--- src/rtl/writeback_pkg.sv ---
// Shared definitions for the write-back stage: default widths, the hard-wired
// zero register index and the pending-write entry layout.
package writeback_pkg;

  localparam int DATA_W_DEF = 32;
  localparam int ADDR_W_DEF = 5;

  localparam logic [ADDR_W_DEF-1:0] ZERO_REG = 5'd0;

  typedef struct packed {
    logic [ADDR_W_DEF-1:0] rd;
    logic [DATA_W_DEF-1:0] data;
  } wb_entry_t;

endpackage

--- src/rtl/wb_queue.sv ---
// Circular FIFO of pending register writes. Exposes its head, every slot with a
// per-slot valid bit, and the oldest slot index so callers can walk entries by age.
module wb_queue
  import writeback_pkg::*;
#(
  parameter int  DEPTH   = 4,
  parameter type entry_t = wb_entry_t
) (
  input  logic                       clk,
  input  logic                       reset,
  input  logic                       i_push,
  input  entry_t                     i_din,
  input  logic                       i_pop,
  output entry_t                     o_head,
  output entry_t [DEPTH-1:0]         o_slots,
  output logic   [DEPTH-1:0]         o_slot_valid,
  output logic   [$clog2(DEPTH)-1:0] o_oldest,
  output logic   [$clog2(DEPTH):0]   o_count
);

  localparam int PW = $clog2(DEPTH);

  logic   [PW-1:0]    r_wr_ptr;
  logic   [PW-1:0]    r_rd_ptr;
  logic   [PW:0]      r_count;
  logic   [DEPTH-1:0] r_valid;
  entry_t [DEPTH-1:0] r_mem;

  logic w_push;
  logic w_pop;

  // Guarded here too, so a careless caller can never overrun or underrun.
  assign w_push = i_push && (r_count != (PW+1)'(DEPTH));
  assign w_pop  = i_pop  && (r_count != '0);

  always_ff @(posedge clk or posedge reset) begin
    if (reset) begin
      r_wr_ptr <= '0;
      r_rd_ptr <= '0;
      r_count  <= '0;
      r_valid  <= '0;
    end else begin
      if (w_push) begin
        r_valid[r_wr_ptr] <= 1'b1;
        r_wr_ptr          <= r_wr_ptr + 1'b1;
      end
      if (w_pop) begin
        r_valid[r_rd_ptr] <= 1'b0;
        r_rd_ptr          <= r_rd_ptr + 1'b1;
      end
      case ({w_push, w_pop})
        2'b10:   r_count <= r_count + 1'b1;
        2'b01:   r_count <= r_count - 1'b1;
        default: r_count <= r_count;
      endcase
    end
  end

  // Storage needs no reset: r_valid and r_count decide what is visible.
  always_ff @(posedge clk) begin
    if (w_push) r_mem[r_wr_ptr] <= i_din;
  end

  assign o_head       = r_mem[r_rd_ptr];
  assign o_slots      = r_mem;
  assign o_slot_valid = r_valid;
  assign o_oldest     = r_rd_ptr;
  assign o_count      = r_count;

endmodule

--- src/rtl/writeback_stage.sv ---
// Register-file write side: selects the write-back value, queues pending writes,
// drains one per cycle to the register file, and forwards uncommitted results.
module writeback_stage
  import writeback_pkg::*;
#(
  parameter int DEPTH  = 4,
  parameter int DATA_W = DATA_W_DEF,
  parameter int ADDR_W = ADDR_W_DEF
) (
  input  logic                     clk,
  input  logic                     reset,
  input  logic                     wb_valid,
  output logic                     wb_ready,
  input  logic [ADDR_W-1:0]        wb_rd,
  input  logic                     RegWrite,
  input  logic                     MemtoReg,
  input  logic [DATA_W-1:0]        mem_data,
  input  logic [DATA_W-1:0]        ALU_Result,
  output logic                     rf_we,
  output logic [ADDR_W-1:0]        rf_waddr,
  output logic [DATA_W-1:0]        rf_wdata,
  input  logic                     rf_ready,
  input  logic [ADDR_W-1:0]        fwd_addr1,
  input  logic [ADDR_W-1:0]        fwd_addr2,
  output logic                     fwd_hit1,
  output logic                     fwd_hit2,
  output logic [DATA_W-1:0]        fwd_data1,
  output logic [DATA_W-1:0]        fwd_data2,
  output logic [$clog2(DEPTH):0]   pending
);

  localparam int QW = $clog2(DEPTH);

  typedef struct packed {
    logic [ADDR_W-1:0] rd;
    logic [DATA_W-1:0] data;
  } entry_t;

  entry_t               w_din;
  entry_t               w_head;
  entry_t [DEPTH-1:0]   w_slots;
  logic   [DEPTH-1:0]   w_slot_valid;
  logic   [QW-1:0]      w_oldest;
  logic   [QW:0]        w_count;
  logic   [QW-1:0]      w_age_idx [DEPTH];
  logic                 w_accept;
  logic                 w_enq;
  logic                 w_pop;

  // Handshake: a request transfers on a rising edge where wb_valid && wb_ready;
  // a write transfers to the register file on an edge where rf_we && rf_ready.
  assign wb_ready = (w_count != (QW+1)'(DEPTH));
  assign w_accept = wb_valid && wb_ready;
  assign w_enq    = w_accept && RegWrite && (wb_rd != ADDR_W'(ZERO_REG));
  assign w_din    = '{rd: wb_rd, data: (MemtoReg ? mem_data : ALU_Result)};
  assign w_pop    = rf_we && rf_ready;

  wb_queue #(
    .DEPTH   (DEPTH),
    .entry_t (entry_t)
  ) u_queue (
    .clk          (clk),
    .reset        (reset),
    .i_push       (w_enq),
    .i_din        (w_din),
    .i_pop        (w_pop),
    .o_head       (w_head),
    .o_slots      (w_slots),
    .o_slot_valid (w_slot_valid),
    .o_oldest     (w_oldest),
    .o_count      (w_count)
  );

  assign pending  = w_count;
  assign rf_we    = (w_count != '0);
  assign rf_waddr = rf_we ? w_head.rd   : '0;
  assign rf_wdata = rf_we ? w_head.data : '0;

  for (genvar k = 0; k < DEPTH; k++) begin : g_age
    assign w_age_idx[k] = w_oldest + QW'(k);
  end

  // Walks oldest to youngest and lets later matches overwrite, so the youngest
  // pending value for a register is the one forwarded.
  always_comb begin
    fwd_hit1  = 1'b0;
    fwd_hit2  = 1'b0;
    fwd_data1 = '0;
    fwd_data2 = '0;
    for (int k = 0; k < DEPTH; k++) begin
      if (w_slot_valid[w_age_idx[k]] && (fwd_addr1 != '0) &&
          (w_slots[w_age_idx[k]].rd == fwd_addr1)) begin
        fwd_hit1  = 1'b1;
        fwd_data1 = w_slots[w_age_idx[k]].data;
      end
      if (w_slot_valid[w_age_idx[k]] && (fwd_addr2 != '0) &&
          (w_slots[w_age_idx[k]].rd == fwd_addr2)) begin
        fwd_hit2  = 1'b1;
        fwd_data2 = w_slots[w_age_idx[k]].data;
      end
    end
  end

endmodule

--- config.mk ---
export PLATFORM = asap7
export DESIGN_NAME = writeback_stage
export DESIGN_NICKNAME = d
export VERILOG_FILES = /design/src/rtl/writeback_pkg.sv /design/src/rtl/wb_queue.sv /design/src/rtl/writeback_stage.sv
export SDC_FILE = /design/constraint.sdc
export NUM_CORES = 1
export LEC_CHECK = 0
export BUFFER_PORTS_ARGS = -buffer_cell BUFx2_ASAP7_75t_R
export CORE_UTILIZATION = 63
export CORNER = BC
export CTS_CLUSTER_SIZE = 30
export DETAILED_ROUTE_END_ITERATION = 8
export GPL_ROUTABILITY_DRIVEN = 1
export GPL_TIMING_DRIVEN = 0
export PLACE_DENSITY = 0.87
export SLEW_MARGIN = 20
export SYNTH_ARGS = -nofsm -noshare
export SYNTH_HDL_FRONTEND = slang
export SYNTH_SLANG_ARGS = --single-unit
--- constraint.sdc ---
# times in ps, capacitances in fF
create_clock -name clk -period 845 [get_ports clk]
set_clock_uncertainty 20 [all_clocks]
set_input_delay 169 -clock clk [delete_from_list [all_inputs] [get_ports clk]]
set_output_delay 169 -clock clk [all_outputs]
set_load 10 [all_outputs]
--- asap7_excerpts/config.mk ---
# Excerpt of asap7/config.mk
# A value set with ?= is a default, which the design's own settings replace.
export DONT_USE_CELLS          = *x1p*_ASAP7* *xp*_ASAP7*
export DONT_USE_CELLS          += SDF* ICG*
export MIN_ROUTING_LAYER       ?= M2
export MIN_CLK_ROUTING_LAYER   ?= M4
export MAX_ROUTING_LAYER       ?= M7
--- asap7_excerpts/tech.lef ---
# Excerpt of asap7/lef/asap7_tech_1x_201209.lef
LAYER M1
  TYPE ROUTING ;
  DIRECTION VERTICAL ;
  PITCH 0.036 ;
  WIDTH 0.018 ;
END M1
LAYER M2
  TYPE ROUTING ;
  DIRECTION HORIZONTAL ;
  WIDTH 0.018 ;
  PITCH 0.045 0.036 ;
END M2
LAYER M3
  TYPE ROUTING ;
  DIRECTION VERTICAL ;
  PITCH 0.036 ;
  WIDTH 0.018 ;
END M3
LAYER M4
  TYPE ROUTING ;
  DIRECTION HORIZONTAL ;
  PITCH 0.048 ;
  WIDTH 0.024 ;
END M4
LAYER M5
  TYPE ROUTING ;
  DIRECTION VERTICAL ;
  PITCH 0.048 ;
  WIDTH 0.024 ;
END M5
LAYER M6
  TYPE ROUTING ;
  DIRECTION HORIZONTAL ;
  PITCH 0.064 ;
  WIDTH 0.032 ;
END M6
LAYER M7
  TYPE ROUTING ;
  DIRECTION VERTICAL ;
  PITCH 0.064 ;
  WIDTH 0.032 ;
  TYPE ROUTING ;
  DIRECTION VERTICAL ;
END M7
# Excerpt of asap7/lef/asap7sc7p5t_28_R_1x_220121a.lef
SITE asap7sc7p5t
  CLASS CORE ;
  SIZE 0.054 BY 0.270 ;
END asap7sc7p5t
--- asap7_excerpts/setRC.tcl ---
# Excerpt of asap7/setRC.tcl
# Resistance in kohm and capacitance in fF, per um of wire. Final timing uses extracted values instead.
set_layer_rc -layer M2 -resistance 4.62311E-02 -capacitance 1.84542E-01
set_layer_rc -layer M3 -resistance 3.63251E-02 -capacitance 1.53955E-01
set_layer_rc -layer M4 -resistance 2.03083E-02 -capacitance 1.89434E-01
set_layer_rc -layer M5 -resistance 1.93005E-02 -capacitance 1.71593E-01
set_layer_rc -layer M6 -resistance 1.18619E-02 -capacitance 1.76146E-01
set_layer_rc -layer M7 -resistance 1.25311E-02 -capacitance 1.47030E-01
set_wire_rc -signal -resistance 3.23151E-02 -capacitance 1.73323E-01
set_wire_rc -clock -resistance 5.13971E-02 -capacitance 1.44549E-01
--- asap7_excerpts/cells.lib ---
/* An excerpt, not the whole library; the values are those that the flow read. It holds, for a
   selection of cell families, the type with the most total area after synthesis of run 1. Some
   cells of the worst setup path after layout of run 1 are included. Delay tables are given for some
   arcs of that path. Where several tables fit an arc's edges, the slowest sets its delay; tables
   that set no delay on this path are left out. Further tables are examples, with their first few
   index points only. All files have the units and conditions of the first. Everything else is left
   out. */
/* asap7/lib/NLDM/asap7sc7p5t_AO_RVT_FF_nldm_211120.lib.gz */
library (asap7sc7p5t_AO_RVT_FF_nldm_211120) {
  delay_model : table_lookup;
  capacitive_load_unit (1,ff);
  leakage_power_unit : "1pW";
  time_unit : "1ps";
  voltage_unit : "1V";
  input_threshold_pct_fall : 50;
  input_threshold_pct_rise : 50;
  nom_temperature : 0;
  nom_voltage : 0.77;
  output_threshold_pct_fall : 50;
  output_threshold_pct_rise : 50;
  slew_lower_threshold_pct_fall : 10;
  slew_lower_threshold_pct_rise : 10;
  slew_upper_threshold_pct_fall : 90;
  slew_upper_threshold_pct_rise : 90;
  operating_conditions (PVT_0P77V_0C) {
    process : 1;
    temperature : 0;
    voltage : 0.77;
  }
  cell (AO21x1_ASAP7_75t_R) {
    area : 0.08748;
    leakage_power () {
      value : 82.0151;
    }
    pin (Y) {
      direction : output;
      function : "(A1 * A2) + (B)";
    }
    pin (A1) {
      direction : input;
      capacitance : 0.620008;
    }
    pin (A2) {
      direction : input;
      capacitance : 0.634173;
    }
    pin (B) {
      direction : input;
      capacitance : 0.634463;
    }
  }
}
/* asap7/lib/NLDM/asap7sc7p5t_INVBUF_RVT_FF_nldm_220122.lib.gz */
library (asap7sc7p5t_INVBUF_RVT_FF_nldm_211120) {
  lu_table_template (delay_template_7x7_x1) {
    variable_1 : input_net_transition;
    variable_2 : total_output_net_capacitance;
  }
  cell (BUFx12f_ASAP7_75t_R) {
    area : 0.26244;
    pin (Y) {
      direction : output;
      function : "A";
      timing () {
        related_pin : "A";
        timing_sense : positive_unate;
        timing_type : combinational;
        cell_fall (delay_template_7x7_x1) {
          index_1 ("5, 10, 20, 40, 80, 160, 320");
          index_2 ("5.76, 11.52, 23.04, 46.08, 92.16, 184.32, 368.64");
          values ( \
            "12.252, 13.9989, 16.9135, 22.1278, 31.9075, 51.2091, 89.6831", \
            "13.8548, 15.603, 18.5397, 23.7199, 33.5404, 52.8436, 91.3182", \
            "16.8647, 18.6264, 21.5805, 26.7748, 36.5894, 55.8234, 94.3049", \
            "21.2243, 23.0763, 26.1282, 31.413, 41.3017, 60.529, 99.0054", \
            "27.3667, 29.3252, 32.5475, 37.9913, 47.9343, 67.343, 105.668", \
            "35.987, 38.1467, 41.6004, 47.2449, 57.2506, 76.5994, 115.15", \
            "48.4865, 50.9096, 54.6943, 60.816, 71.0482, 90.4158, 128.824" \
          );
        }
      }
    }
    pin (A) {
      direction : input;
      capacitance : 2.60175;
    }
  }
}
/* asap7/lib/NLDM/asap7sc7p5t_OA_RVT_FF_nldm_211120.lib.gz */
library (asap7sc7p5t_OA_RVT_FF_nldm_211120) {
  lu_table_template (delay_template_7x7_x1) {
    variable_1 : input_net_transition;
    variable_2 : total_output_net_capacitance;
  }
  power_lut_template (power_template_7x7_x1) {
    variable_1 : input_transition_time;
    variable_2 : total_output_net_capacitance;
  }
  cell (OA21x2_ASAP7_75t_R) {
    area : 0.10206;
    leakage_power () {
      value : 118.393;
    }
    pin (Y) {
      direction : output;
      function : "(A1 * B) + (A2 * B)";
      timing () {
        related_pin : "B";
        timing_sense : positive_unate;
        timing_type : combinational;
        when : "(A1 * !A2)";
        cell_fall (delay_template_7x7_x1) {
          index_1 ("5, 10, 20, 40, 80, 160, 320");
          index_2 ("1.44, 2.88, 5.76, 11.52, 23.04, 46.08, 92.16");
          values ( \
            "12.4676, 14.6307, 18.3546, 25.2463, 38.6877, 65.4517, 118.922", \
            "14.1212, 16.2854, 20.017, 26.9148, 40.3613, 67.126, 120.6", \
            "17.225, 19.4093, 23.1649, 30.0666, 43.5334, 70.2897, 123.764", \
            "21.69, 24.0173, 27.8848, 34.8689, 48.3291, 75.099, 128.561", \
            "27.9384, 30.4455, 34.4915, 41.5522, 55.0825, 81.8697, 135.299", \
            "36.5596, 39.3269, 43.6932, 50.9602, 64.507, 91.2314, 144.748", \
            "48.8549, 52.0634, 56.8968, 64.5998, 78.3291, 105.145, 158.617" \
          );
        }
      }
      internal_power () {
        related_pin : "B";
        when : "(!A1 * A2)";
        rise_power (power_template_7x7_x1) {
          index_1 ("5, 10, 20");
          index_2 ("1.44, 2.88, 5.76");
          values ( \
            "0.2211, 0.231332, 0.242734", \
            "0.215092, 0.224645, 0.236653", \
            "0.210249, 0.217085, 0.221296" \
          );
        }
      }
    }
    pin (A1) {
      direction : input;
      capacitance : 0.618357;
    }
    pin (A2) {
      direction : input;
      capacitance : 0.64849;
    }
    pin (B) {
      direction : input;
      capacitance : 0.636321;
    }
  }
}
/* asap7/lib/NLDM/asap7sc7p5t_SIMPLE_RVT_FF_nldm_211120.lib.gz */
library (asap7sc7p5t_SIMPLE_RVT_FF_nldm_250407) {
  lu_table_template (delay_template_7x7) {
    variable_1 : input_net_transition;
    variable_2 : total_output_net_capacitance;
  }
  cell (OR5x1_ASAP7_75t_R) {
    area : 0.11664;
    pin (Y) {
      direction : output;
      function : "(A) + (B) + (C) + (D) + (E)";
      timing () {
        related_pin : "B";
        timing_sense : positive_unate;
        timing_type : combinational;
        cell_rise (delay_template_7x7) {
          index_1 ("5, 10, 20, 40, 80, 160, 320");
          index_2 ("0.72, 1.44, 2.88, 5.76, 11.52, 23.04, 46.08");
          values ( \
            "13.0943, 15.3013, 19.3014, 26.9765, 42.1242, 72.3162, 132.665", \
            "14.6806, 16.8869, 20.8964, 28.5754, 43.7314, 73.9335, 134.261", \
            "17.4614, 19.6686, 23.6822, 31.3752, 46.5329, 76.7459, 137.065", \
            "21.1985, 23.4634, 27.5194, 35.2828, 50.4382, 80.6524, 140.99", \
            "25.9063, 28.2624, 32.3659, 40.068, 55.3158, 85.5795, 145.924", \
            "31.3241, 33.9787, 38.1956, 45.9117, 61.1047, 91.3659, 151.771", \
            "36.8614, 39.8536, 44.5279, 52.4696, 67.6264, 97.9026, 158.343" \
          );
        }
      }
    }
    pin (A) {
      direction : input;
      capacitance : 0.56734;
    }
    pin (B) {
      direction : input;
      capacitance : 0.522478;
    }
    pin (C) {
      direction : input;
      capacitance : 0.520474;
    }
    pin (D) {
      direction : input;
      capacitance : 0.52088;
    }
    pin (E) {
      direction : input;
      capacitance : 0.561649;
    }
  }
}
/* asap7/lib/NLDM/asap7sc7p5t_SEQ_RVT_FF_nldm_220123.lib */
library (asap7sc7p5t_SEQ_RVT_FF_nldm_220123) {
  power_lut_template (passive_power_template_7x1) {
    variable_1 : input_transition_time;
  }
  cell (DFFHQNx1_ASAP7_75t_R) {
    area : 0.2916;
    leakage_power () {
      value : 150.698;
    }
    pin (QN) {
      direction : output;
      function : "IQN";
    }
    pin (CLK) {
      direction : input;
      capacitance : 0.52201;
      internal_power () {
        when : "(!D * !QN)";
        fall_power (passive_power_template_7x1) {
          index_1 ("5, 10");
          values ( \
            "0.729938, 0.724046" \
          );
        }
      }
    }
    pin (D) {
      direction : input;
      capacitance : 0.62135;
    }
    ff (IQN,IQNN) {
      clocked_on : "CLK";
      next_state : "!D";
    }
  }
}
Word level (Yosys, flattened, before mapping)
Index checks and enable logic that the tools add are counted.
Word-level totals
  bits of input ports: 85
  bits in registers: 159
  output and inout port bits: 108
Cells by class
  bitwise operators: 3
  muxes and demuxes: 45
  equality and inequality tests: 11
  add/sub/neg operators: 6
  order comparisons: 7
  reduce and logical (&&, ||, !) cells: 29
Operators with widths (count)
  $mux 32: 10
  $bmux 37 s2: 4
  $mux 37: 5
  $bwmux 148: 1
  $demux 37 s2: 1
  $eq 5x5->1: 8
  $logic_and 1x1->1: 24
  $lt 2x3->1 const B: 5
  $reduce_bool 5->1: 3
  $mux 1: 14
  $bmux 1 s2: 4
  $mux 4: 2
  $pmux 3 s2: 1
  $mux 5: 1
  $add 2x1->2 const B: 2
  $add 2x2->2 const B: 2
  $and 4x4->4: 1
  $demux 1 s2: 2
  $ge 2x1->1 const B: 2
  $not 4->4: 1
  $or 4x4->4: 1
  $add 3x1->3 const B: 1
  $ne 3x3->1 const B: 1
  $reduce_bool 3->1: 1
  other kinds (4): 4

Depth between registers and ports, before layout
Gate-level depths: netlist of run 1.
  word-level depth: 8
  depth in mapped cells: 12

Modules after synthesis
Synthesis of run 1 repeated with hierarchy kept, for this count alone.
Second synthesis, totals
  cell total of the unflattened synthesis: 2184
  area total of the unflattened synthesis: 228.192 µm²
Modules (own cells, without submodules)
  writeback_stage: sequential area each 0.000 µm², instances 1, cells each 1282, area each 119.891 µm²
  wb_queue: sequential area each 47.327 µm², instances 1, cells each 902, area each 108.300 µm²

Worst setup path before layout of run 1
Ideal clock, no wire load.
  path kind: input to output
  from: input fwd_addr1[0]
  to: output fwd_data1[4]
  setup slack: 269.9 ps
  arrival: 386.1 ps
  stages: 9
  cells stage by stage: BUFx2 OR5x1 OAI21x1 AO221x1 OR4x1 AND4x2 BUFx4f AO22x1 AO21x1
On the way
  word-level cells in the longest chain between the ends: 7
  elaborated cells on any way between the ends: 17
RTL lines
  start, declared: RTL line writeback_stage.sv:23  | input logic [ADDR_W-1:0] fwd_addr1,
  $reduce_bool 5->1: RTL line writeback_stage.sv:91  | if (w_slot_valid[w_age_idx[k]] && (fwd_addr1 != '0) &&
  $logic_and 1x1->1 (2 in series): RTL line writeback_stage.sv:91
  $mux 32 (3 in series): RTL line writeback_stage.sv:91
  $mux 32 (*): RTL line writeback_stage.sv:91
  end, declared: RTL line writeback_stage.sv:27  | output logic [DATA_W-1:0] fwd_data1,
Mark *: on every way between the ends. The rest lies on a longest branch, timed or not.

Worst setup path in the final report of run 1
  from: input fwd_addr2[2]
  to: output fwd_data2[30]
On the way
  word-level cells in the longest chain between the ends: 7
  elaborated cells on any way between the ends: 17
RTL lines
  start, declared: RTL line writeback_stage.sv:24  | input logic [ADDR_W-1:0] fwd_addr2,
  $reduce_bool 5->1: RTL line writeback_stage.sv:96  | if (w_slot_valid[w_age_idx[k]] && (fwd_addr2 != '0) &&
  $logic_and 1x1->1 (2 in series): RTL line writeback_stage.sv:96
  $mux 32 (3 in series): RTL line writeback_stage.sv:96
  $mux 32 (*): RTL line writeback_stage.sv:96
  end, declared: RTL line writeback_stage.sv:28  | output logic [DATA_W-1:0] fwd_data2,
Marks and branches as above.

Use of the excerpt's cells after synthesis of run 1
Cells by type
  DFFHQNx1: count 148, area 43.157 µm²
  OA21x2: count 239, area 24.392 µm²
  AO21x1: count 239, area 20.908 µm²
  BUFx12f: count 3, area 0.787 µm²
  OR5x1: count 4, area 0.467 µm²
  types not in the excerpt (43): count 1175, area 117.179 µm²
  all cells: count 1808, area 206.890 µm²

Slew, load and delay along the final worst setup path of run 1
Extracted parasitics: loads include the wires, and delays are computed at the effective capacitance, not at the whole load.
Launch
  path kind: input to output
  arrival at the input port: 169.0 ps
Arc by arc
  BUFx2: pins A -> Y, transitions rise -> rise, wire delay to the input 0.0 ps, slew at the input 0.1 ps, load capacitance 10.14 fF, cell delay 22.8 ps, output arrival 191.8 ps
  OR5x1: pins B -> Y, transitions rise -> rise, wire delay to the input 1.1 ps, slew at the input 35.1 ps, load capacitance 5.80 fF, cell delay 33.9 ps, output arrival 226.8 ps
  OAI21x1: pins B -> Y, transitions rise -> fall, wire delay to the input 0.9 ps, slew at the input 39.3 ps, load capacitance 1.38 fF, cell delay 14.4 ps, output arrival 242.2 ps
  AOI221x1: pins C -> Y, transitions fall -> rise, wire delay to the input 0.2 ps, slew at the input 17.2 ps, load capacitance 1.97 fF, cell delay 17.3 ps, output arrival 259.7 ps
  AND4x2: pins A -> Y, transitions rise -> rise, wire delay to the input 0.2 ps, slew at the input 25.7 ps, load capacitance 9.46 fF, cell delay 41.4 ps, output arrival 301.4 ps
  NOR2x2: pins B -> Y, transitions rise -> fall, wire delay to the input 3.2 ps, slew at the input 40.7 ps, load capacitance 5.48 fF, cell delay 19.2 ps, output arrival 323.7 ps
  OA21x2: pins B -> Y, transitions fall -> fall, wire delay to the input 1.1 ps, slew at the input 24.7 ps, load capacitance 2.48 fF, cell delay 19.7 ps, output arrival 344.5 ps
  BUFx6f: pins A -> Y, transitions fall -> fall, wire delay to the input 0.4 ps, slew at the input 11.4 ps, load capacitance 10.84 fF, cell delay 16.6 ps, output arrival 361.5 ps
  BUFx12f: pins A -> Y, transitions fall -> fall, wire delay to the input 0.3 ps, slew at the input 14.3 ps, load capacitance 9.09 fF, cell delay 15.1 ps, output arrival 376.8 ps
  AO21x2: pins A1 -> Y, transitions fall -> fall, wire delay to the input 3.0 ps, slew at the input 13.3 ps, load capacitance 0.99 fF, cell delay 19.1 ps, output arrival 398.9 ps
  BUFx2: pins A -> Y, transitions fall -> fall, wire delay to the input 0.1 ps, slew at the input 7.0 ps, load capacitance 10.30 fF, cell delay 24.6 ps, output arrival 423.6 ps
End of the path
  arrival: 425.1 ps
  required time: 656.0 ps
  setup slack: 230.9 ps

==> flow_summary.json, run 1 <==
{
  "cts_tree": "done",
  "path_buf_inv": 4,
  "critPathMaxStageDelay_ps": 41,
  "grt_first_pass_wirelength_um": 9410,
  "floorplan.rows": 66,
  "period_needed_ps": 614,
  "start_util_pct": 64.2,
  "wl_m3_um": 2940,
  "irDropWorstVdd_mv": 6.39,
  "hp-class": "reg -> reg",
  "drv_slew": 0,
  "finalSetupViolCount": 0,
  "finalHoldViolations": 0,
  "ys.flop_type": "DFFHQNx1",
  "routed_via_density": 8.89,
  "routed_wl_um": 6360,
  "path_max_fanout": 10,
  "synthArstFlopShare_pct": 6.92,
  "fin_ws_ps": 231,
  "start_kind": "input port",
  "clock.fmax_mhz": 1630,
  "first_pass_iters": 5,
  "io_buffers": 182,
  "place_ws_ps": 238,
  "io_pins": 193,
  "cpLargestDelayFamily": "simple AND/OR/NAND/NOR gates",
  "powerDensity_nw_per_um2": 17200,
  "ys_seq_elements": 159,
  "die_h_um": 20.1,
  "synth.avg_cell_area_um2": 0.114,
  "drt-m2-wl_um": 1860,
  "worstSkewPairLatency_ps": 66,
  "grt_usage_pct": 18.5,
  "worstPathCellList": "BUFx2 > OR5x1 > OAI21x1 > AOI221x1 > AND4x2 > NOR2x2 > OA21x2 > BUFx6f > BUFx12f > AO21x2 > BUFx2",
  "setup-tns-final_ps": 0,
  "p_leak_uw": 0.147,
  "topRoutingLayerUsed": "M6",
  "drt_iter0_drc": 495,
  "clk_path_buf_depth": 2,
  "multi_input_area_um2": 141,
  "synthCells": 1808,
  "postCtsSetupRepairBufs": 0,
  "critPathMostFrequentCell": "BUFx2",
  "fillers": 1704,
  "status": "finished, final reports clean",
  "dp.cells": 2132,
  "coreArea_um2": 322,
  "arrival_ps": 425,
  "cap_violations": 0,
  "fin_crit_sh_pct": 72.7,
  "seqCellArea_um2": 47.3,
  "cts_made_buffers": 17,
  "drive_above_1_share_pct": 47.1,
  "yosys_warnings": 1,
  "synth-seq-area-share_pct": 22.9,
  "cts_resized": 0,
  "grt_setup_unrepaired": "no",
  "wl_per_cell_um": 2.94,
  "die_area_um2": 405,
  "dpl_cell_area_um2": 224,
  "worstSetupEndpointType": "output pin",
  "worst-slew-pin-transition_ps": 73.9,
  "slowest_stage": "AND4x2",
  "detail-route-antenna-nets": 0,
  "stdcell_count": 2164,
  "diodes": 0,
  "drc": 0,
  "slew_headroom_pct": 76.9,
  "areaGrowthSynthToFinish_pct": 11.3,
  "ys_types": 48,
  "hold_buffers": 0,
  "layout_common_cells": "BUFx2, OA21x2, AO21x1",
  "vias": 19200,
  "crit_type": "in -> out",
  "place_congestion": 0.677,
  "grt_overflow": 0,
  "finalInstanceArea_um2": 230,
  "worstPathRequired_ps": 656,
  "nets": 2104,
  "clkSinkCount": 159,
  "clockRootBuffer": "BUFx4",
  "layout_commonest_cell": "BUFx2",
  "dp_hpwl_um": 4820,
  "grt_pass1_vias": 17100,
  "htree_num_levels": 4,
  "grt_start_max_net_pins": 17,
  "die_x_um": 20.1,
  "cts.clk_slew.worst_paths_ps": 14,
  "m4_length_um": 1310,
  "netlist_area_um2": 207
}
## where the power goes
group | internal [uW] | total (uW) | switching, uW
registers | 543 | 687 | 143
logic | 1280 | 3000 | 1720
clock network | 152 | 282 | 130
## area by class of cell
cell class / count / share of cell area [%]
clock inverter: 11 / 0.684
clock buffer: 21 / 1.84
buffer: 173 / 6.13
sequential: 159 / 20.6
tie: 11 / 0.209
tap: 132 / 1.67
inverter: 105 / 2.01
multi-input combinational: 1370 / 61.1
timing repair buffer: 182 / 5.76
## worst reg2reg max path: cells and delay by family, from the launching register on
family	cells	stage delay, ps
simple gates	6	116
buf+inv	3	97
flops	1	55
compound gates	1	17
## per-layer routing
layer	vias up	global-route usage, %
M6	0	0
M2	9933	41.2
M7	-	0
M5	14	4.43
M3	2244	36.4
M1	6762	-
M4	284	8.51
## cell families (layout without fill, tap and decap cells)
| group | after synthesis | after routing | share of synthesized area, % |
|---|---|---|---|
| other | 1 | 11 | 0.0211 |
| DFF | 159 | 159 | 22.9 |
| xor gates and xnor gates | 39 | 39 | 3.06 |
| buffers and inverters | 278 | 492 | 9.06 |
| AOI/OAI and AO/OA | 874 | 874 | 44.9 |
| and+or+nand+nor | 457 | 457 | 20.1 |
## synth_stat cells (54+ instances only)
master | instances | area share, %
NOR2x1 | 74 | 3.1
DFFHQNx1 | 148 | 21
OA211x2 | 156 | 8.8
AO21x1 | 239 | 10
NAND2x1 | 226 | 9.6
BUFx2 | 146 | 5.1
AO22x1 | 60 | 3.8
AND2x2 | 86 | 3.6
INVx1 | 103 | 2.2
AOI21x1 | 73 | 4.1
OAI21x1 | 54 | 3.0
OA21x2 | 239 | 12
## path summary, 6_finish.rpt
kind                                                   start                                 to  slack [ps]  depth (start not counted)
max                                             fwd_addr2[2]                      fwd_data2[30]         231                         11
min                        u_queue.o_slot_valid[3]$_DFF_PP0_  u_queue.o_slot_valid[3]$_DFF_PP0_          24                          1
max reg2reg                   u_queue.o_count[0]$_DFFE_PP0P_     u_queue.o_slots[137]$_DFFE_PP_         532                         10
min reg2reg                u_queue.o_slot_valid[3]$_DFF_PP0_  u_queue.o_slot_valid[3]$_DFF_PP0_          24                          1
max in group asynchronous                              reset  u_queue.o_slot_valid[3]$_DFF_PP0_         689                          2
min in group asynchronous                              reset    u_queue.o_oldest[1]$_DFFE_PP0P_          98                          2
## stage by stage
step | hold WS (ps) | power (uW) | util (%)
finish | 23.8 | 3970 | 71.4
global route | 24.4 | 4050 | 71.4
CTS | 23.5 | 3920 | 71.4
detailed placement | 23.4 | 3650 | 69.6
global placement | 22.3 | 3610 | 69.6
floorplan | 21.0 | 3220 | -
## state kept, by name, indices dropped and copies added (netlist names)
signal,cells
u_queue.o_count,3
u_queue.r_wr_ptr,2
u_queue.o_slot_valid,4
u_queue.o_slots,148
u_queue.o_oldest,2
No activity file was read; power rests on OpenSTA's default activity.
==> inputs of run 2 (changes only) <==
Settings changed: ABC_AREA set to 1, CORE_UTILIZATION 63 to 55, PLACE_DENSITY 0.87 to 0.8.
Clock period 845 ps to 556 ps, I/O delays scaled along.
==> run 2 against run 1 <==
Area after synthesis grew 11%. Largest power group unchanged. Design area grew 11%. Count of clock-buffer cells in the layout grew 6. Hold slack gained 1.6 ps. Critical path depth grew 3. Synthesized cell count grew 18%. Via count grew 2.6%. Die area grew 25%.
==> flow_summary.json, run 2 <==
{
  "status": "finished, final reports clean",
  "dp.cells": 2476,
  "largest_reg_flops": 148,
  "postCtsSetupRepairBufs": 0,
  "ys_seq_elements": 159,
  "synth_commonest_cells": "AO21x1, NOR2x1, NAND2x1",
  "yosys-top-cells-area": "DFFHQNx1, AO21x1, NOR2x1",
  "finalHoldViolations": 0,
  "r2r_end": "u_queue.o_slots[125]$_DFFE_PP_",
  "period_needed_ps": 525,
  "cp-startpoint": "u_queue.o_oldest[0]$_DFFE_PP0P_",
  "netlist_area_um2": 231,
  "clockRootBuffer": "BUFx4",
  "path_max_fanout": 10,
  "worstSetupEndpointType": "output pin",
  "clock.fmax_mhz": 1910,
  "die_x_um": 22.5,
  "cap_violations": 0,
  "layout_commonest_cell": "AO21x1",
  "place_ws_ps": 59.3,
  "diodes": 0,
  "p_total_uw": 6300,
  "ys.flop_type": "DFFHQNx1",
  "grt_setup_unrepaired": "no",
  "yosys.area_share.adder_pct": 0,
  "synth-seq-area-share_pct": 20.5,
  "irDropWorstVdd_mv": 8.23,
  "io_pins": 193,
  "start_util_pct": 55.8,
  "drive_above_1_share_pct": 27.1,
  "die_h_um": 22.5,
  "routed_via_density": 7.87,
  "vias": 19700,
  "layout_common_cells": "AO21x1, NOR2x1, NAND2x1",
  "synth_xor_area_share_pct": 1.67,
  "worstReg2RegStart": "u_queue.o_count[0]$_DFFE_PP0P_",
  "wl_per_cell_um": 2.59,
  "fin_ws_ps": 31.3,
  "stdcell_count": 2508,
  "coreArea_um2": 413,
  "grt_pass1_vias": 17500,
  "io_buffers": 185,
  "synth_comb_area_leader": "simple AND/OR/NAND/NOR gates",
  "synth_compound_area_share_pct": 31.7,
  "yosys_warnings": 1,
  "grt_first_pass_wirelength_um": 9670,
  "clk_path_buf_depth": 2,
  "drc": 0,
  "grt_start_max_net_pins": 17,
  "fin_crit_sh_pct": 94.4,
  "nets": 2430,
  "drv_slew": 0,
  "synthCells": 2131,
  "clkSinkCount": 159,
  "synth_area_leader_cell": "DFFHQNx1",
  "cts_tree": "done",
  "worstSkewPairLatency_ps": 63,
  "htree_num_levels": 4,
  "synth.avg_cell_area_um2": 0.108,
  "arrival_ps": 394,
  "ff2ff_path_depth": 11,
  "place_congestion": 0.681,
  "p_leak_uw": 0.169,
  "grt_usage_pct": 15.2,
  "cts_made_buffers": 17,
  "synthArstFlopShare_pct": 6.92,
  "detail-route-antenna-nets": 0,
  "ys_types": 31,
  "die_area_um2": 505,
  "start_kind": "flip-flop",
  "cts.clk_slew.worst_paths_ps": 13,
  "netlist.area_leader.share_pct": 18.7,
  "cts_resized": 0,
  "r2r_setup_slack_ps": 255,
  "crit_path_end": "fwd_data1[25]",
  "hp-class": "reg -> reg",
  "areaGrowthSynthToFinish_pct": 10.9,
  "first_pass_iters": 4,
  "grt_overflow": 0,
  "floorplan.rows": 75,
  "setup-tns-final_ps": 0,
  "powerDensity_nw_per_um2": 24700,
  "finalSetupViolCount": 0,
  "drt_iter0_drc": 450,
  "synth-simple-area-share_pct": 38.3,
  "hold_buffers": 0,
  "dp_hpwl_um": 5490,
  "yosys.cell_count.top_type": "AO21x1",
  "slew_headroom_pct": 77.1,
  "routed_wl_um": 6490,
  "crit_type": "reg -> out",
  "worstPathRequired_ps": 425,
  "worst-slew-pin-transition_ps": 73.2
}
-- run 2: cell count changes after synthesis, moves of 30 or more --
cell / previous run / this run
AND2x2: 86 / 140
AO21x1: 239 / 429
AO22x1: 60 / 0
AO21x2: 30 / 0
NAND2x1: 226 / 328
NOR2x1: 74 / 337
AOI21x1: 73 / 110
OAI21x1: 54 / 127
NAND3x1: 4 / 72
OA211x2: 156 / 0
OA21x2: 239 / 75
-- run 2: cell families after synthesis --
| logic type | after synthesis |
|---|---|
| AO/OA/AOI/OAI | 743 |
| XOR/XNOR | 24 |
| flip-flops | 159 |
| AND/OR/NAND/NOR | 935 |
| other | 1 |
| buffers and inverters | 269 |
-- run 2: per-stage QoR --
stage	hold WS, ps	area, um^2	util, %
final	25.4	256	61.9
after global routing	26.5	256	61.9
after CTS	25.4	256	61.9
after detailed placement	24.9	249	60.2
after global placement	25.0	249	60.2
after floorplan	22.5	231	-
-- run 2: worst min-delay path by stage --
stage                                              endpoint  slack [ps]                         startpoint  cells after the start
after floorplan           u_queue.o_slot_valid[0]$_DFF_PP0_          23  u_queue.o_slot_valid[0]$_DFF_PP0_                      1
after CTS                     u_queue.o_slots[11]$_DFFE_PP_          25      u_queue.o_slots[11]$_DFFE_PP_                      2
after global routing          u_queue.o_slots[15]$_DFFE_PP_          27      u_queue.o_slots[15]$_DFFE_PP_                      2
after detailed placement      u_queue.o_slots[18]$_DFFE_PP_          25      u_queue.o_slots[18]$_DFFE_PP_                      2
after global placement        u_queue.o_slots[13]$_DFFE_PP_          25      u_queue.o_slots[13]$_DFFE_PP_                      2
final                         u_queue.o_slots[15]$_DFFE_PP_          25      u_queue.o_slots[15]$_DFFE_PP_                      2
-- run 2: metal layers --
metal  GRT usage (%)  up-vias  wire [um]
M7                 0        -          0
M6                 0        2          0
M5              3.05        2        179
M4              4.79      200       1070
M3              28.3     1657       2870
M2              38.3    10500       2370
M1                 -     7417          -
-- run 2: cell type report --
class / instances / area [um^2]
Buffer: 168 / 13.5
Clock buffer: 27 / 6.17
Clock inverter: 5 / 0.714
Fill cell: 2305 / 158
Inverter: 101 / 4.49
Multi-Input combinational cell: 1702 / 165
Sequential cell: 159 / 47.3
Tap cell: 150 / 4.37
Tie cell: 11 / 0.481
Timing Repair Buffer: 185 / 13.5
-- run 2: where the power goes --
part	switching (uW)	leakage [uW]	internal, uW	total [uW]
Sequential	223	0.0235	828	1050
Combinational	3010	0.139	1750	4760
Clock	177	0.00638	321	498
-- run 2: critical path, cell delays in order (launching register included) --
cell	delay, ps
DFFASRHQNx1	43
BUFx6f	19
INVx4	13
BUFx3	25
NAND2x1	16
AOI21x1	16
OA21x2	20
NOR2x1	14
NAND3x2	21
NOR2x1	19
BUFx6f	20
BUFx2	26
AO21x1	21
OAI21x1	14
BUFx2	29
==> inputs of run 3 (changes only) <==
--- a/config.mk
+++ b/config.mk
@@ -15,6 +15,8 @@
 export GPL_TIMING_DRIVEN = 0
 export PLACE_DENSITY = 0.8
+export REMOVE_ABC_BUFFERS = 1
 export SLEW_MARGIN = 20
 export SYNTH_ARGS = -nofsm -noshare
 export SYNTH_HDL_FRONTEND = slang
 export SYNTH_SLANG_ARGS = --single-unit
+export TNS_END_PERCENT = 20
--- a/constraint.sdc
+++ b/constraint.sdc
@@ -4,3 +4,3 @@
 set_input_delay 111.2 -clock clk [delete_from_list [all_inputs] [get_ports clk]]
 set_output_delay 111.2 -clock clk [all_outputs]
-set_load 10 [all_outputs]
+set_load 5 [all_outputs]
==> run 3 against run 2 <==
First-iteration DRC count down 29%. Count of clock-buffer cells in the layout down 6. Sequential share of layout area down 0.86 points. Global-route usage down 1.0 points. Critical path type unchanged. Design area up 4.9%.
==> flow_summary.json, run 3 (synthesis gave the netlist of run 2 again) <==
{
  "drive_above_1_share_pct": 27.8,
  "grt_pass1_vias": 17500,
  "hold_buffers": 0,
  "drv_slew": 0,
  "finalInstanceArea_um2": 268,
  "drc": 0,
  "layout_commonest_cell": "AO21x1",
  "htree_num_levels": 4,
  "cts.clk_slew.worst_paths_ps": 13,
  "slew_headroom_pct": 35.1,
  "detail-route-antenna-nets": 0,
  "layout_common_cells": "AO21x1, NOR2x1, NAND2x1",
  "clockRootBuffer": "BUFx4",
  "drt_iter0_drc": 318,
  "whs_path_depth": 1,
  "clkSinkCount": 159,
  "irDropWorstVdd_mv": 7.81,
  "io_buffers": 192,
  "die_h_um": 22.5,
  "io_pins": 193,
  "dpl_cell_area_um2": 249,
  "period_needed_ps": 556,
  "die_x_um": 22.5,
  "grt_setup_unrepaired": "yes",
  "diodes": 0,
  "setup-tns-final_ps": 0,
  "fin_crit_sh_pct": 100,
  "swShare_pct": 50.5,
  "cap_violations": 0,
  "finalSetupViolCount": 0,
  "worstSetupEndpointType": "output pin",
  "place_congestion": 0.584,
  "worst-slew-pin-transition_ps": 208,
  "hp-class": "reg -> reg",
  "worstPathRequired_ps": 425,
  "p_sw_uw": 3120,
  "largest_reg_flops": 148,
  "powerDensity_nw_per_um2": 23100,
  "vias": 19500,
  "die_area_um2": 505,
  "floorplan.rows": 75,
  "power_frac_seq_pct": 16.9,
  "nets": 2402,
  "start_kind": "flip-flop",
  "final_util_pct": 64.9,
  "status": "finished, final reports clean",
  "clock.fmax_mhz": 1800,
  "p_comb_share_pct": 76.2,
  "dp_hpwl_um": 3990,
  "routed_via_density": 7.88,
  "first_pass_iters": 4,
  "coreArea_um2": 413,
  "grt_start_max_net_pins": 66,
  "areaGrowthSynthToFinish_pct": 16.3,
  "p_leak_uw": 0.189,
  "start_util_pct": 55.8,
  "p_int_uw": 3060,
  "path_max_fanout": 28,
  "grt_usage_pct": 14.2,
  "grt_overflow": 0,
  "arrival_ps": 425,
  "clk_path_buf_depth": 2,
  "cts_tree": "done",
  "crit_type": "reg -> out",
  "pwr-share-clk_pct": 6.9,
  "grt_first_pass_wirelength_um": 9150,
  "worstSkewPairLatency_ps": 64,
  "finalHoldViolations": 0,
  "ff2ff_path_depth": 9,
  "wl_per_cell_um": 2.52,
  "cts_made_buffers": 17,
  "routed_wl_um": 6260
}
-- run 3: cell count changes in the layout (fill, tap and decap cells not counted), sizes merged --
cell     previous run  this run
NAND2             334       335
NOR2              340       346
CKINVDC             1         3
INV               105       109
NAND3              73        74
BUF               380       337
XOR2               23        24
-- run 3: worst max-delay path: stages, from the launching register on --
cell and delay (ps):
DFFASRHQNx1 46, BUFx12 24, BUFx10 21, XOR2x2 30
BUFx16f 19, NAND2x1 25, AOI21x1 13, OAI21x1 19
INVx1 15, NAND2x2 23, NOR2x2 19, BUFx6f 20
NAND2x1 11, AOI21x1 10, OAI21x1 12, BUFx2 21
-- run 3: power groups by stage --
stage,sequential [uW],clock [uW],combinational [uW]
CTS,1040,424,4570
floorplan,1180,0,3900
global placement,1190,0,4040
global route,1060,440,4860
detailed placement,1060,0,4370
finish,1040,427,4720
-- run 3: path summary, 6_finish.rpt --
check,endpoint,slack [ps],startpoint
max,fwd_data2[21],0.3,u_queue.o_oldest[0]$_DFFE_PP0P_
min,u_queue.o_slot_valid[0]$_DFF_PP0_,25,u_queue.o_slot_valid[0]$_DFF_PP0_
max reg2reg,u_queue.o_slot_valid[1]$_DFF_PP0_,118,u_queue.o_count[0]$_DFFE_PP0P_
min reg2reg,u_queue.o_slot_valid[0]$_DFF_PP0_,25,u_queue.o_slot_valid[0]$_DFF_PP0_
max in group asynchronous,u_queue.o_oldest[1]$_DFFE_PP0P_,459,reset
min in group asynchronous,u_queue.o_count[2]$_DFFE_PP0P_,40,reset
-- run 3: cell type report --
type                    count  area [um^2]
multi-input cells        1711          169
fillers                  2110          145
flip-flops and latches    159         47.3
repair buffers            316         36.3
inverters                 101         4.99
well taps                 150         4.37
clock buffers              21         4.23
clock inverters            11         1.57
tie cells                  11        0.481
-- run 3: per-stage QoR --
stage | cells | total power, uW | setup WS, ps | hold WS (ps)
after floorplan | 1973 | 5080 | -691 | 22.8
after global placement | 2315 | 5230 | -973 | 24.4
after detailed placement | 2362 | 5440 | -109 | 24.7
after CTS | 2458 | 6030 | 3.05 | 24.8
after global routing | 2480 | 6360 | -3.57 | 26.1
final | 2480 | 6190 | 0.275 | 24.7
-- run 3: routing by layer --
metal	vias to the layer above	wire length (um)	GRT usage, %
M4	210	846	3.25
M6	0	0	0
M1	7365	-	-
M3	1530	3190	30.7
M7	-	0	0
M5	0	222	3.53
M2	10400	2010	31.1
-- run 3: timing repair --
item,4_1_cts,5_1_grt
setup buffers,54,11
cloned,10,9
pin swaps,21,28
setup endpoints to repair,66,65
resized for setup,31,56
